--- src/rtl/ac_pkg.sv ---
// Shared types for the lane dispatcher: FSM state encoding, distribution mode,
// and a width helper for counters that must stay at least one bit wide.
package ac_pkg;

  typedef enum logic [1:0] {
    ST_IDLE  = 2'd0,
    ST_RUN   = 2'd1,
    ST_DRAIN = 2'd2,
    ST_DONE  = 2'd3
  } ac_state_t;

  typedef enum logic {
    MODE_PIXEL = 1'b0,
    MODE_ROW   = 1'b1
  } ac_mode_t;

  function automatic int ac_bits(input int n);
    return (n > 1) ? $clog2(n) : 1;
  endfunction

endpackage

--- src/rtl/ac_sync_fifo.sv ---
// Single-clock first-word-fall-through FIFO; dout shows the head whenever
// empty is low. Push on full and pop on empty are dropped internally.
module ac_sync_fifo #(
  parameter int WIDTH = 32,
  parameter int DEPTH = 4
) (
  input  logic             clk,
  input  logic             rst,
  input  logic             push,
  input  logic [WIDTH-1:0] din,
  input  logic             pop,
  output logic [WIDTH-1:0] dout,
  output logic             full,
  output logic             empty
);

  localparam int AW = $clog2(DEPTH);
  localparam logic [AW:0] DEPTH_C = (AW + 1)'(DEPTH);

  logic [WIDTH-1:0] mem [DEPTH];
  logic [AW-1:0]    wr_ptr;
  logic [AW-1:0]    rd_ptr;
  logic [AW:0]      count;
  logic             do_push;
  logic             do_pop;

  assign full    = (count == DEPTH_C);
  assign empty   = (count == '0);
  assign do_push = push & ~full;
  assign do_pop  = pop & ~empty;
  assign dout    = mem[rd_ptr];

  always_ff @(posedge clk) begin
    if (rst) begin
      wr_ptr <= '0;
      rd_ptr <= '0;
      count  <= '0;
    end else begin
      if (do_push) wr_ptr <= wr_ptr + 1'b1;
      if (do_pop)  rd_ptr <= rd_ptr + 1'b1;
      case ({do_push, do_pop})
        2'b10:   count <= count + 1'b1;
        2'b01:   count <= count - 1'b1;
        default: count <= count;
      endcase
    end
  end

  // Storage carries no reset: contents are only observable while count > 0.
  always_ff @(posedge clk) begin
    if (do_push) mem[wr_ptr] <= din;
  end

endmodule

--- src/rtl/ac_lane_dispatch.sv ---
// Distributes one frame of pixel beats round-robin over NUM_LANES FWFT FIFOs,
// either per pixel or per row, and checks tlast/user framing against position.
//
// state    | meaning
// ST_IDLE  | waiting for start; mode is captured on start
// ST_RUN   | accepting beats into the target lane FIFO
// ST_DRAIN | last pixel accepted, waiting for every lane FIFO to empty
// ST_DONE  | one-cycle frame_done, then back to idle
module ac_lane_dispatch
  import ac_pkg::*;
#(
  parameter int AXIS_DATA_WIDTH = 32,
  parameter int UPSP_DATA_WIDTH = 32,
  parameter int NUM_LANES       = 4,
  parameter int FIFO_DEPTH      = 4,
  parameter int SRC_IMG_WIDTH   = 960,
  parameter int SRC_IMG_HEIGHT  = 540
) (
  input  logic                                 clk,
  input  logic                                 rst,
  input  logic                                 start,
  input  logic                                 mode,
  output logic                                 busy,
  output logic                                 frame_done,
  output logic                                 err_sync,
  input  logic                                 s_axis_tvalid,
  output logic                                 s_axis_tready,
  input  logic [AXIS_DATA_WIDTH-1:0]           s_axis_tdata,
  input  logic                                 s_axis_tlast,
  input  logic                                 s_axis_user,
  output logic [NUM_LANES-1:0]                 ac_upsp_rvalid,
  output logic [NUM_LANES*UPSP_DATA_WIDTH-1:0] ac_upsp_rdata,
  input  logic [NUM_LANES-1:0]                 upsp_ac_rd
);

  localparam int CW = ac_bits(SRC_IMG_WIDTH);
  localparam int RW = ac_bits(SRC_IMG_HEIGHT);
  localparam int LW = ac_bits(NUM_LANES);
  localparam logic [CW-1:0] COL_LAST  = CW'(SRC_IMG_WIDTH - 1);
  localparam logic [RW-1:0] ROW_LAST  = RW'(SRC_IMG_HEIGHT - 1);
  localparam logic [LW-1:0] LANE_LAST = LW'(NUM_LANES - 1);

  ac_state_t      state, state_nxt;
  ac_mode_t       mode_q;
  logic [CW-1:0]  col;
  logic [RW-1:0]  row;
  logic [LW-1:0]  lane;

  logic [NUM_LANES-1:0] push_vec;
  logic [NUM_LANES-1:0] pop_vec;
  logic [NUM_LANES-1:0] full_vec;
  logic [NUM_LANES-1:0] empty_vec;

  logic accept;
  logic start_ok;
  logic col_last;
  logic row_last;
  logic first_px;
  logic lane_adv;
  logic framing_bad;

  assign accept      = s_axis_tvalid & s_axis_tready;
  assign start_ok    = (state == ST_IDLE) & start;
  assign col_last    = (col == COL_LAST);
  assign row_last    = (row == ROW_LAST);
  assign first_px    = (col == '0) & (row == '0);
  assign lane_adv    = (mode_q == MODE_PIXEL) ? 1'b1 : col_last;
  assign framing_bad = (s_axis_tlast != col_last) | (s_axis_user != first_px);

  always_ff @(posedge clk) begin
    if (rst) state <= ST_IDLE;
    else     state <= state_nxt;
  end

  always_comb begin
    state_nxt = state;
    case (state)
      ST_IDLE:  if (start) state_nxt = ST_RUN;
      ST_RUN:   if (accept && col_last && row_last) state_nxt = ST_DRAIN;
      ST_DRAIN: if (&empty_vec) state_nxt = ST_DONE;
      ST_DONE:  state_nxt = ST_IDLE;
      default:  state_nxt = ST_IDLE;
    endcase
  end

  // A same-cycle pop does not release a full lane: full_vec is registered state.
  always_comb begin
    busy          = 1'b0;
    frame_done    = 1'b0;
    s_axis_tready = 1'b0;
    case (state)
      ST_RUN: begin
        busy          = 1'b1;
        s_axis_tready = ~full_vec[lane];
      end
      ST_DRAIN: busy       = 1'b1;
      ST_DONE:  frame_done = 1'b1;
      default: ;
    endcase
  end

  // Position counters follow accepted beats only; tlast never resyncs them.
  always_ff @(posedge clk) begin
    if (rst) begin
      mode_q <= MODE_PIXEL;
      col    <= '0;
      row    <= '0;
      lane   <= '0;
    end else if (start_ok) begin
      mode_q <= ac_mode_t'(mode);
      col    <= '0;
      row    <= '0;
      lane   <= '0;
    end else if (accept) begin
      if (col_last) begin
        col <= '0;
        row <= row_last ? '0 : row + 1'b1;
      end else begin
        col <= col + 1'b1;
      end
      if (lane_adv) lane <= (lane == LANE_LAST) ? '0 : lane + 1'b1;
    end
  end

  always_ff @(posedge clk) begin
    if (rst)                         err_sync <= 1'b0;
    else if (start_ok)               err_sync <= 1'b0;
    else if (accept && framing_bad)  err_sync <= 1'b1;
  end

  for (genvar i = 0; i < NUM_LANES; i++) begin : g_lane
    assign push_vec[i]       = accept & (lane == LW'(i));
    assign pop_vec[i]        = upsp_ac_rd[i] & ~empty_vec[i];
    assign ac_upsp_rvalid[i] = ~empty_vec[i];

    ac_sync_fifo #(
      .WIDTH (UPSP_DATA_WIDTH),
      .DEPTH (FIFO_DEPTH)
    ) u_fifo (
      .clk   (clk),
      .rst   (rst),
      .push  (push_vec[i]),
      .din   (UPSP_DATA_WIDTH'(s_axis_tdata)),
      .pop   (pop_vec[i]),
      .dout  (ac_upsp_rdata[i*UPSP_DATA_WIDTH +: UPSP_DATA_WIDTH]),
      .full  (full_vec[i]),
      .empty (empty_vec[i])
    );
  end

endmodule

--- config.mk ---
export PLATFORM = ihp-sg13g2
export DESIGN_NAME = ac_lane_dispatch
export DESIGN_NICKNAME = d
export VERILOG_FILES = /design/src/rtl/ac_pkg.sv /design/src/rtl/ac_sync_fifo.sv /design/src/rtl/ac_lane_dispatch.sv
export SDC_FILE = /design/constraint.sdc
export NUM_CORES = 1
export LEC_CHECK = 0
export BUFFER_PORTS_ARGS = -buffer_cell sg13g2_buf_4
export CELL_PAD_IN_SITES_DETAIL_PLACEMENT = 1
export CELL_PAD_IN_SITES_GLOBAL_PLACEMENT = 2
export CORE_MARGIN = 20
export CORE_UTILIZATION = 45
export CTS_BUF_LIST = sg13g2_buf_16
export CTS_CLUSTER_DIAMETER = 80
export CTS_CLUSTER_SIZE = 6
export DETAILED_ROUTE_END_ITERATION = 6
export GPL_TIMING_DRIVEN = 0
export HOLD_SLACK_MARGIN = 0.06
export PLACE_DENSITY_LB_ADDON = 0.1
export SLEW_MARGIN = 10
export SYNTH_ARGS = -nofsm -noshare
export SYNTH_HDL_FRONTEND = slang
export SYNTH_SLANG_ARGS = --single-unit
--- constraint.sdc ---
create_clock -name clk -period 1.6 [get_ports clk]
set_input_delay 0.08 -clock clk [delete_from_list [all_inputs] [get_ports clk]]
set_output_delay 0.08 -clock clk [all_outputs]
set_load 0.05 [all_outputs]
======== Yosys cells after proc, flatten, opt, wreduce, memory -nomap -nowiden ========
Memories as Yosys holds them, arrays and structs flattened. A register that Yosys moved wholly into a read port is not among the register bits.
Cells that the tools add are included.
operators by class
  eq/ne operators ......................... 25
  $add $sub $neg .......................... 19
  multiplexer cells ....................... 33
  reductions and logical operators ........ 21
  bitwise gates (word level) .............. 29
  $lt $le $gt $ge ......................... 1
operator list
  kind                   number
  $mux 2                 12
  $pmux 3 s2             4
  $add 10x1->10 const B  2
  $eq 10x10->1 const B   2
  $logic_not 10->1       2
  $mux 10                2
  $and 1x1->1            19
  $add 2x1->2 const B    9
  $eq 2x2->1 const B     8
  $mux 1                 13
  $add 3x1->3 const B    4
  $eq 2x1->1 const B     6
  $eq 3x3->1 const B     4
  $logic_not 3->1        4
  $sub 3x1->3 const B    4
  $not 1->1              9
  $pmux 2 s4             1
  $reduce_bool 2->1      4
  $ne 2x2->1 const B     3
  $logic_not 2->1        2
  $reduce_and 2->1       2
  $reduce_and 4->1       1
  $reduce_or 2->1        2
  $logic_and 1x1->1      3
  5 further kinds        6
word-level totals
  RAM bits ................................ 512
  output and inout bits ................... 136
  input port bits ......................... 43
  register bits after elaboration ......... 54
  word-level logic and storage cells ...... 150
  memories kept ........................... 4
memory list
  name                  depth  bits a word  rd ports  clocked after memory_dff  write ports  RTL line            RTL
  g_lane[0].u_fifo.mem  4      32           1         1                         1            ac_sync_fifo.sv:20  logic [WIDTH-1:0] mem [DEPTH];
  g_lane[1].u_fifo.mem  4      32           1         1                         1            ac_sync_fifo.sv:20
  g_lane[2].u_fifo.mem  4      32           1         1                         1            ac_sync_fifo.sv:20
  g_lane[3].u_fifo.mem  4      32           1         1                         1            ac_sync_fifo.sv:20

======== Longest topological paths before layout ========
Gate-level depths: netlist of run 1.
  depth after elaboration ................. 10
  depth in mapped cells ................... 11
  gate-level depth less buffers ........... 6

======== Hierarchy ========
From an unflattened synthesis of run 1, not the netlist that was laid out.
unflattened totals
  cell total of the unflattened synthesis .. 1650
  area total of the unflattened synthesis .. 47379.4 µm²
modules (own cells, without submodules)
  module            area each (µm²)  times used  seq. area each (µm²)  cells an instance
  ac_sync_fifo      11169.4          4           6711.5                371
  ac_lane_dispatch  2701.6           1           1273.7                166

======== Least setup slack after synthesis of run 1 ========
OpenSTA, ideal clock, no wires.
  path kind ............................... reg-to-reg
  start point ............................. register state[1]
  end point ............................... memory g_lane[0].u_fifo.mem[1][10]
  period minus slack after synthesis ...... 1.371 ns
  slack ................................... 0.229 ns
  cell stages (with the launch flop) ...... 12
  arrival time ............................ 1.253 ns
  setup time .............................. 0.118 ns
  cells stage by stage .................... dfrbpq_1 > buf_16 > nand3b_1 > buf_4 > nor3_2 > and2_2 > buf_8 > nand2_2 > or2_2 > buf_16 > buf_16 > mux2_1
on the way
  cells in the longest elaborated chain, start to end .. 7
ends and longest elaborated chain
  what                          RTL line                 RTL
  start: declaration            ac_lane_dispatch.sv:43   ac_state_t state, state_nxt;
  start signal: assignment      ac_lane_dispatch.sv:72   else state <= state_nxt;
  $eq 2x1->1                    ac_lane_dispatch.sv:91   case (state)
  $mux 1                        ac_lane_dispatch.sv:91
  $and 1x1->1                   ac_lane_dispatch.sv:62   assign accept = s_axis_tvalid & s_axis_tready;
  $and 1x1->1                   ac_lane_dispatch.sv:132  assign push_vec[i] = accept & (lane == LW'(i));
  $and 1x1->1                   ac_sync_fifo.sv:29       assign do_push = push & ~full;
  $mux 1                        ac_sync_fifo.sv:51       if (do_push) mem[wr_ptr] <= din;
  $mux 1 (not written as such)  ac_sync_fifo.sv:51
  end: declaration              ac_sync_fifo.sv:20
No other way between the ends.

======== Final worst setup path of run 1 ========
  start point ............................. register state[1]
  end point ............................... memory g_lane[1].u_fifo.mem[1][21]
on the way
  cells in the longest elaborated chain, start to end .. 7
ends and longest elaborated chain
  what                          RTL line
  $eq 2x1->1                    ac_lane_dispatch.sv:91
  $mux 1                        ac_lane_dispatch.sv:91
  $and 1x1->1                   ac_lane_dispatch.sv:62
  $and 1x1->1                   ac_lane_dispatch.sv:132
  $and 1x1->1                   ac_sync_fifo.sv:29
  $mux 1                        ac_sync_fifo.sv:51
  $mux 1 (not written as such)  ac_sync_fifo.sv:51
  end: declaration              ac_sync_fifo.sv:20
No other way between the ends.

==> results by group, run 1 <==
Timing
  • Max-fanout violation count: 1
  • Final Cycle Share: 96.2%
  • Slew of the pin with the lowest slew margin: 326 ps
  • Final hold vios: 0
  • Clock Skews: 10.8 ps
  • FMAX: 650 MHz
  • Final setup fails: 0
  • Max Slew Vio Count: 0
  • Unrepaired setup endpoints after global routing: true
  • Final worst setup slack: 60.7 ps
  • Slew Limit Headroom: 87.0%
  • Final min period: 1540 ps

Placement
  • Placer Congestion: 0.502
  • Dpl hpwl: 75300 µm
  • Cell Area, Placed: 54900 µm²
  • Count of input and output buffers: 142
  • Place WS: -630 ps

Die
  • Rows: 85
  • Die ar.: 134000 µm²
  • Die height: 366 µm
  • Tap Cells: 0
  • Core box area: 105000 µm²
  • Num ports: 179
  • Initial Utilization: 45.7%
  • Horiz. Die Dim: 366 µm

Final layout
  • Fill count: 5684
  • Commonest non-fill, non-tap cell in the layout: tiehi
  • Area grow syn2layout: 31.0%
  • Share of cells above drive strength 1: 17.4%
  • Most frequent cells in the layout: 574 x tiehi, 564 x dfrbpq_1, 513 x mux2_1
  • Layout Nets: 2809
  • ANT cells: 0
  • Design area: 62600 µm²
  • Util after Layout: 59.9%

GRT
  • Initial antenna violation count: 0
  • First-pass GRT wire length: 148000 µm
  • Total GRT Usage: 9.87%
  • Vias in the first global route: 18100
  • Largest net degree at the start of global routing: 17
  • Overflow after GRT: 0

Route
  • Initial detailed-routing violation count: 601
  • First-pass DRT Iterations: 4
  • Via count: 15800
  • Vias per cell: 5.73
  • Remaining antenna violation count after routing: 0
  • DRC: 0
  • Routed Wire Length: 102000 µm
  • DR WL/cell: 36.8 µm

Outcome
  • Violated checks: max-fanout violations
  • Status: finished with violations

Clock network
  • Clock sinks: 574
  • Total CTS buffers: 113
  • Clock root buffer: buf_16
  • CTS H-tree depth: 4
  • TritonCTS clock tree: done
  • CTS clk-pin slew, worst paths: 20 ps
  • Clock buffer depth: 3
  • Later-pin clock latency in the skew report: 340 ps

Power and ir drop
  • Seq pwr share: 53.6%
  • Switching Power: 6.69 mW
  • Peak supply drop: 6940 µV
  • Internal power: 32.1 mW
  • Pwr per Cell Area: 620 nW/µm²
  • Combinational share of power: 7.9%
  • Clock power share: 38.5%
  • Pleak: 2930 nW
  • Switching portion of total power: 17.2%

Yosys
  • Mux cell area share after synthesis: 29.7%
  • Unique cell type count in the Yosys netlist: 40
  • Primary FF master, synth: dfrbpq_1
  • Syn Area/Cell: 27.6 µm²
  • FF+latch count, synth: 574
  • Compound-Gate Fraction of Synth Area: 0.964%
  • Xor-xnor portion of the synthesized cell area: 1.03%
  • Combinational family with the most area after synthesis: multiplexers
  • Mapped Area: 47800 µm²
  • Simple-gate share of the synthesized area: 3.85%
  • Register area share after synthesis: 58.8%
  • Cells after Synth: 1733
  • Synth warn: 1

Setup path
  • Reg2Reg Setup Slack: 60 ps
  • Data required, critical path: 1820 ps
  • Crit Path Max Fanout: 8
  • CP Class: reg -> reg
  • Setup crit end kind: register
  • Arrival time of the worst setup path: 1760 ps
  • Startpoint Class: register

Hold path
  • HP Class: in -> reg

Flow run
  • Max-cap violations: 0
## cell families (layout without fill, tap and decap cells)
family | Yosys count | in the layout
AOI/OAI and AO/OA | 46 | 46
xor gates and xnor gates | 34 | 34
muxes | 641 | 641
and+or+nand+nor | 198 | 198
DFF | 574 | 574
other | 1 | 574
buffers and inverters | 239 | 698
## Yosys cell counts (6+ instances only)
library cell  number  share of area (%)
buf_4             37                1.1
xnor2_1           17               0.52
buf_8             28                1.4
nor2b_1            7               0.13
nor2_1            54               0.82
inv_1             16               0.18
nand3_1           28               0.53
mux2_1           513                 19
dfrbpq_1         574                 59
nand2_1           25               0.38
nand2b_1           8               0.15
xor2_1            17               0.52
mux4_1           128                 10
buf_16             6               0.57
and4_1             6               0.18
a21oi_1           24               0.46
nor4_1            12               0.27
buf_1            120                1.8
buf_2             30               0.57
nand4_1            7               0.16
nor3_1            13               0.25
o21ai_1           12               0.23
## state kept, by name, indices dropped and copies added (netlist names), named ones only
register and count:
g_lane.u_fifo.mem 512, g_lane.u_fifo.count 12, col 10, row 10, g_lane.u_fifo.rd_ptr 8, g_lane.u_fifo.wr_ptr 8
lane 2, state 2, err_sync 1, mode_q 1
## per-stage QoR
stage	instances	hold WS (ps)	setup TNS (ps)	total power, mW
after global routing	2765	270	-858	39.8
after detailed placement	2563	285	-198990	23.9
after global placement	2448	281	-976	23.8
after floorplan	2306	189	0	22.8
final	2765	278	0	38.8
after CTS	2737	204	0	39.0
## final cells by class
type	count	area [µm²]	share of cell area (%)
clock inverters	1	7.26	0.0116
repair buffers	358	5280	8.43
clock buffers	113	5130	8.18
flip-flops and latches	574	28100	44.9
multi-input cells	919	17000	27.2
plain buffers	208	2790	4.45
tie cells	574	4170	6.65
inverters	18	116	0.185
## repair_timing
| action | in CTS | in global routing |
|---|---|---|
| setup buffers | 29 | 32 |
| setup endpoints to repair | 634 | 295 |
| hold buffers | 43 | 0 |
| pin swaps | 13 | 15 |
| gates resized for setup | 220 | 50 |
| endpoints found under the hold margin | 202 | 0 |
## path summary, 6_finish.rpt
path | startpoint | endpoint | cells past startpoint
worst max-delay path | state[1] | g_lane[1].u_fifo.mem[1][21] | 12
worst min-delay path | s_axis_tvalid | g_lane[3].u_fifo.wr_ptr[0] | 8
worst min register to register | g_lane[2].u_fifo.mem[1][26] | g_lane[2].u_fifo.mem[1][26] | 1
worst max register to register | state[1] | g_lane[1].u_fifo.mem[1][21] | 12
## power by group through the flow
stage               Combinational (mW)  Clock, mW  Sequential, mW
finish                            3.08       14.9            20.8
detailed placement                2.98          0            20.9
global route                      3.30       15.6            20.8
CTS                               3.11       15.1            20.8
floorplan                         2.01          0            20.8
global placement                  2.92          0            20.9
## metal layers
metal	GRT usage, %	vias to the layer above	wire, µm
Metal1	-	8339	-
Metal2	23.8	7412	55700
Metal3	16.3	94	45600
Metal4	0	2	398
Metal5	0	-	7
## critical path, stage by stage, from the launching register on
cell and delay (ps):
dfrbpq_2 200, buf_16 80, nor3_2 100, buf_4 120
buf_8 80, and4_1 150, buf_8 90, nand2_2 60
or2_1 130, buf_8 110, buf_16 90, buf_2 90
mux2_1 140
Note: power is estimated with default switching activity, not from simulation.
==> inputs of run 2 (changes only) <==
RECOVER_POWER = 50   (was default)
==> results by group, run 2 (synthesis results as in run 1) <==
Clock network
  • Total CTS buffers: 113
  • Clock sinks: 574
  • CTS H-tree depth: 4
  • CTS clk-pin slew, worst paths: 20 ps
  • Clock root buffer: buf_16
  • Later-pin clock latency in the skew report: 340 ps
  • TritonCTS clock tree: done
  • Clock buffer depth: 3

Hold path
  • WHS Path Cells: 1
  • Hold_sp: g_lane[2].u_fifo.mem[1][26]
  • Hold endpoint: g_lane[2].u_fifo.mem[1][26]
  • HP Class: reg -> reg

Setup path
  • Crit path largest cell delay: 210 ps
  • Crit path buffers/inverters: 8
  • Most used cell, CP: buf_8
  • Critical path's top delay family: buffers and inverters
  • Reg2Reg Setup Slack: 20 ps
  • Crit Path Max Fanout: 8
  • Arrival time of the worst setup path: 1800 ps
  • CP max stage cell: dfrbpq_1
  • CP Class: reg -> reg
  • Crit-path cells: buf_16 -> inv_8 -> nor3_2 -> buf_1 -> buf_8 -> and4_1 -> buf_8 -> nand2_2 -> or2_1 -> buf_8 -> buf_16 -> buf_2 -> mux2_1
  • Startpoint Class: register
  • Setup crit end kind: register
  • Reg2reg path depth: 13
  • Reg2reg start: state[0]
  • Reg-to-Reg End: g_lane[1].u_fifo.mem[1][21]
  • Data required, critical path: 1820 ps

Final layout
  • Max FFs per register: 512
  • Top reg by flops: g_lane.u_fifo.mem
  • Share of cells above drive strength 1: 16.6%
  • Most frequent cells in the layout: 574 x tiehi, 565 x dfrbpq_1, 513 x mux2_1
  • Commonest non-fill, non-tap cell in the layout: tiehi
  • Largest regs: g_lane.u_fifo.mem x512, g_lane.u_fifo.count x12
  • Layout Nets: 2809
  • Area grow syn2layout: 30.7%
  • ANT cells: 0
  • Final non-filler cell total: 2765

Power and ir drop
  • Pleak: 2930 nW
  • Peak supply drop: 6950 µV
  • Switching portion of total power: 17.3%
  • Clock power share: 38.5%
  • Switching Power: 6.70 mW
  • Combinational share of power: 7.9%
  • Internal power: 32.1 mW
  • Seq pwr share: 53.6%
  • Pwr per Cell Area: 621 nW/µm²

GRT
  • Overflow after GRT: 0
  • First-pass GRT wire length: 148000 µm
  • Total GRT Usage: 9.87%
  • Initial antenna violation count: 0
  • Vias in the first global route: 18100
  • Largest net degree at the start of global routing: 17

Die
  • Horiz. Die Dim: 366 µm
  • Die height: 366 µm
  • Rows: 85
  • Core box area: 105000 µm²
  • Initial Utilization: 45.7%
  • Die ar.: 134000 µm²
  • Tap Cells: 0
  • Num ports: 179

Timing
  • Slew Limit Headroom: 87.0%
  • Unrepaired setup endpoints after global routing: true
  • FMAX: 634 MHz
  • Final min period: 1580 ps
  • Max-fanout violation count: 1
  • Slew of the pin with the lowest slew margin: 325 ps
  • Final setup fails: 0
  • Max Slew Vio Count: 0
  • Final hold vios: 0
  • Worst Hold Slack: 314 ps
  • Clock Skews: 10.5 ps
  • Final Cycle Share: 98.5%

Placement
  • Count of input and output buffers: 142
  • Dpl cells: 2563
  • Dpl hpwl: 75300 µm
  • Placer Congestion: 0.502

Route
  • Initial detailed-routing violation count: 578
  • Remaining antenna violation count after routing: 0
  • DRC: 0
  • Vias per cell: 5.74
  • Via count: 15900
  • DR WL/cell: 36.8 µm
  • Routed Wire Length: 102000 µm
  • First-pass DRT Iterations: 4

Outcome
  • Violated checks: max-fanout violations
  • Status: finished with violations

Flow run
  • Max-cap violations: 0
## run 2: worst max path at each step
stage,start,to,slack [ps],depth (start not counted)
2_1_floorplan,state[1],g_lane[0].u_fifo.mem[1][10],230,11
3_3_place_gp,register,ac_upsp_rdata[51],-100,4
3_5_place_dp,state[1],g_lane[3].u_fifo.mem[0][25],-630,12
4_1_cts,register,ac_upsp_rdata[97],2,5
5_1_grt,lane[0],s_axis_tready,-110,9
6_report,state[0],g_lane[1].u_fifo.mem[1][21],20,13
## run 2: metal layers
metal	part of all wire (%)	up-vias	global-route usage (%)	routed length [µm]
Metal3	45	85	16.3	45600
Metal1	-	8338	-	-
Metal4	0.45	6	0	455
Metal2	55	7429	23.8	55700
Metal5	0.016	-	0	16
## run 2: timing repair
item	CTS	global route
setup buffers	29	32
endpoints found under the setup margin	634	295
resized for setup	220	50
pin swaps	13	15
endpoints found under the hold margin	202	0
hold buffers	43	0
## run 2: stage by stage
| stage | setup TNS [ps] | instance area [µm²] | setup WS [ps] | utilization [%] | total power [mW] |
|---|---|---|---|---|---|
| after global placement | -976 | 54000 | -97.1 | 51.7 | 23.8 |
| after global routing | -9490 | 62500 | -108 | 59.8 | 39.7 |
| final | 0 | 62500 | 23.9 | 59.8 | 38.8 |
| after detailed placement | -198990 | 54900 | -630 | 52.5 | 23.9 |
| after CTS | 0 | 62000 | 1.84 | 59.3 | 39.0 |
| after floorplan | 0 | 52000 | 229 | - | 22.8 |
## run 2: cell type report
cell class | count | area, µm²
Buffer | 208 | 2770
Clock inverter | 1 | 7.26
Inverter | 18 | 116
Fill cell | 5692 | 42100
Multi-Input combinational cell | 919 | 17000
Sequential cell | 574 | 28100
Clock buffer | 113 | 5130
Timing Repair Buffer | 358 | 5160
Tie cell | 574 | 4170
## run 2: power groups by stage
| stage | Clock [mW] | Combinational (mW) | Sequential [mW] |
|---|---|---|---|
| floorplan | 0 | 2.01 | 20.8 |
| global placement | 0 | 2.92 | 20.9 |
| detailed placement | 0 | 2.98 | 20.9 |
| CTS | 15.1 | 3.11 | 20.8 |
| global route | 15.6 | 3.27 | 20.8 |
| finish | 15.0 | 3.05 | 20.8 |
==> inputs of run 3 (changes only) <==
BUFFER_PORTS_ARGS = default   (was -buffer_cell sg13g2_buf_4)
DONT_BUFFER_PORTS = 1   (was default)
==> results by group, run 3 (synthesis results as in run 1) <==
GRT
  • Overflow after GRT: 0
  • Total GRT Usage: 9.84%
  • First-pass GRT wire length: 147000 µm
  • Initial antenna violation count: 0
  • Largest net degree at the start of global routing: 17
  • Vias in the first global route: 17400

Outcome
  • Violated checks: max-fanout violations
  • Status: finished with violations

Route
  • First-pass DRT Iterations: 4
  • Initial detailed-routing violation count: 513
  • DRC: 0
  • DR WL/cell: 38.5 µm
  • Remaining antenna violation count after routing: 0
  • Via count: 15300
  • Routed Wire Length: 101000 µm
  • Vias per cell: 5.85

Timing
  • Final hold vios: 0
  • Clock Skews: 7.54 ps
  • FMAX: 642 MHz
  • Max Slew Vio Count: 0
  • Slew of the pin with the lowest slew margin: 461 ps
  • Final worst setup slack: 42.7 ps
  • Final Cycle Share: 97.3%
  • Final setup fails: 0
  • Final min period: 1560 ps
  • Unrepaired setup endpoints after global routing: true
  • Max-fanout violation count: 1
  • Slew Limit Headroom: 81.6%

Power and ir drop
  • Peak supply drop: 12700 µV
  • Pleak: 3030 nW
  • Pwr per Cell Area: 633 nW/µm²

Placement
  • Count of input and output buffers: 0
  • Dpl cells: 2421
  • Placer Congestion: 0.500
  • Cell Area, Placed: 52800 µm²
  • Dpl hpwl: 74900 µm
  • Place WS: -583 ps

Clock network
  • Clock sinks: 574
  • Clock root buffer: buf_16
  • Later-pin clock latency in the skew report: 340 ps
  • Clock buffer depth: 3
  • TritonCTS clock tree: done
  • CTS H-tree depth: 4
  • Total CTS buffers: 113
  • CTS clk-pin slew, worst paths: 20 ps

Die
  • Initial Utilization: 45.7%
  • Tap Cells: 0
  • Die height: 366 µm
  • Die ar.: 134000 µm²
  • Core box area: 105000 µm²
  • Horiz. Die Dim: 366 µm
  • Rows: 85
  • Num ports: 179

Final layout
  • Commonest non-fill, non-tap cell in the layout: tiehi
  • Top reg by flops: g_lane.u_fifo.mem
  • Max FFs per register: 512
  • Largest regs: g_lane.u_fifo.mem x512, g_lane.u_fifo.count x12
  • Share of cells above drive strength 1: 12.7%
  • Design area: 60600 µm²
  • Final non-filler cell total: 2616
  • Layout Nets: 2659
  • Most frequent cells in the layout: 574 x tiehi, 563 x dfrbpq_1, 513 x mux2_1
  • Area grow syn2layout: 26.6%
  • ANT cells: 0

Setup path
  • Data required, critical path: 1820 ps
  • Arrival time of the worst setup path: 1780 ps
  • Startpoint Class: register
  • Crit Path Max Fanout: 8
  • Setup crit end kind: register
  • CP Class: reg -> reg

Hold path
  • HP Class: in -> reg

Flow run
  • Max-cap violations: 0
run 3: critical path, stage by stage (launching register included):
cell,delay [ps]
dfrbpq_2,190
buf_8,80
nor3_2,120
buf_8,110
and4_1,180
buf_8,100
buf_8,70
nand3_1,140
buf_8,150
buf_8,90
buf_16,80
mux2_1,130
run 3: metal layers:
metal   GRT usage, %  routed length [µm]  vias up
Metal2          23.9               54700     7205
Metal4         0.133                 866        0
Metal3          16.1               45200       80
Metal5             0                   0        -
Metal1             -                   -     8019
run 3: stage by stage:
stage / hold slack [ps] / TNS [ps] / util [%] / power, mW
3_3_place_gp: 194 / -2550 / 49.7 / 23.3
3_5_place_dp: 199 / -196590 / 50.5 / 23.4
5_1_grt: 170 / -938 / 57.9 / 39.3
2_1_floorplan: 189 / 0 / - / 22.8
4_1_cts: 175 / -50.2 / 57.4 / 38.5
6_report: 177 / 0 / 57.9 / 38.4
run 3: what timing repair did:
action | 4_1_cts | 5_1_grt
pin swaps | 16 | 16
endpoints found under the hold margin | 207 | 0
setup buffers | 47 | 14
hold buffers | 43 | 0
gates resized for setup | 224 | 57
setup endpoints to repair | 635 | 370
run 3: final timing paths:
kind	startpoint	end	slack, ps	cells after the start
hold reg to reg	g_lane[2].u_fifo.mem[1][8]	g_lane[2].u_fifo.mem[1][8]	310	1
setup / recovery	state[1]	g_lane[1].u_fifo.mem[3][18]	40	11
hold / removal	s_axis_tvalid	g_lane[3].u_fifo.wr_ptr[0]	180	6
setup reg to reg	state[1]	g_lane[1].u_fifo.mem[3][18]	40	11
run 3: cell type report:
type | instances | area [µm²]
fill | 5705 | 44000
sequential | 574 | 28100
multi-input combinational | 919 | 17000
clock buffer | 113 | 5130
tie | 574 | 4170
timing repair buffer | 211 | 3270
buffer | 205 | 2730
inverter | 18 | 109
clock inverter | 2 | 10.9
run 3: power by group:
group / total, mW / switching, mW / internal, mW
logic: 2.57 / 1.63 / 0.943
registers: 20.8 / 0.279 / 20.5
clock network: 15.0 / 4.76 / 10.2
total: 38.4 / 6.66 / 31.7
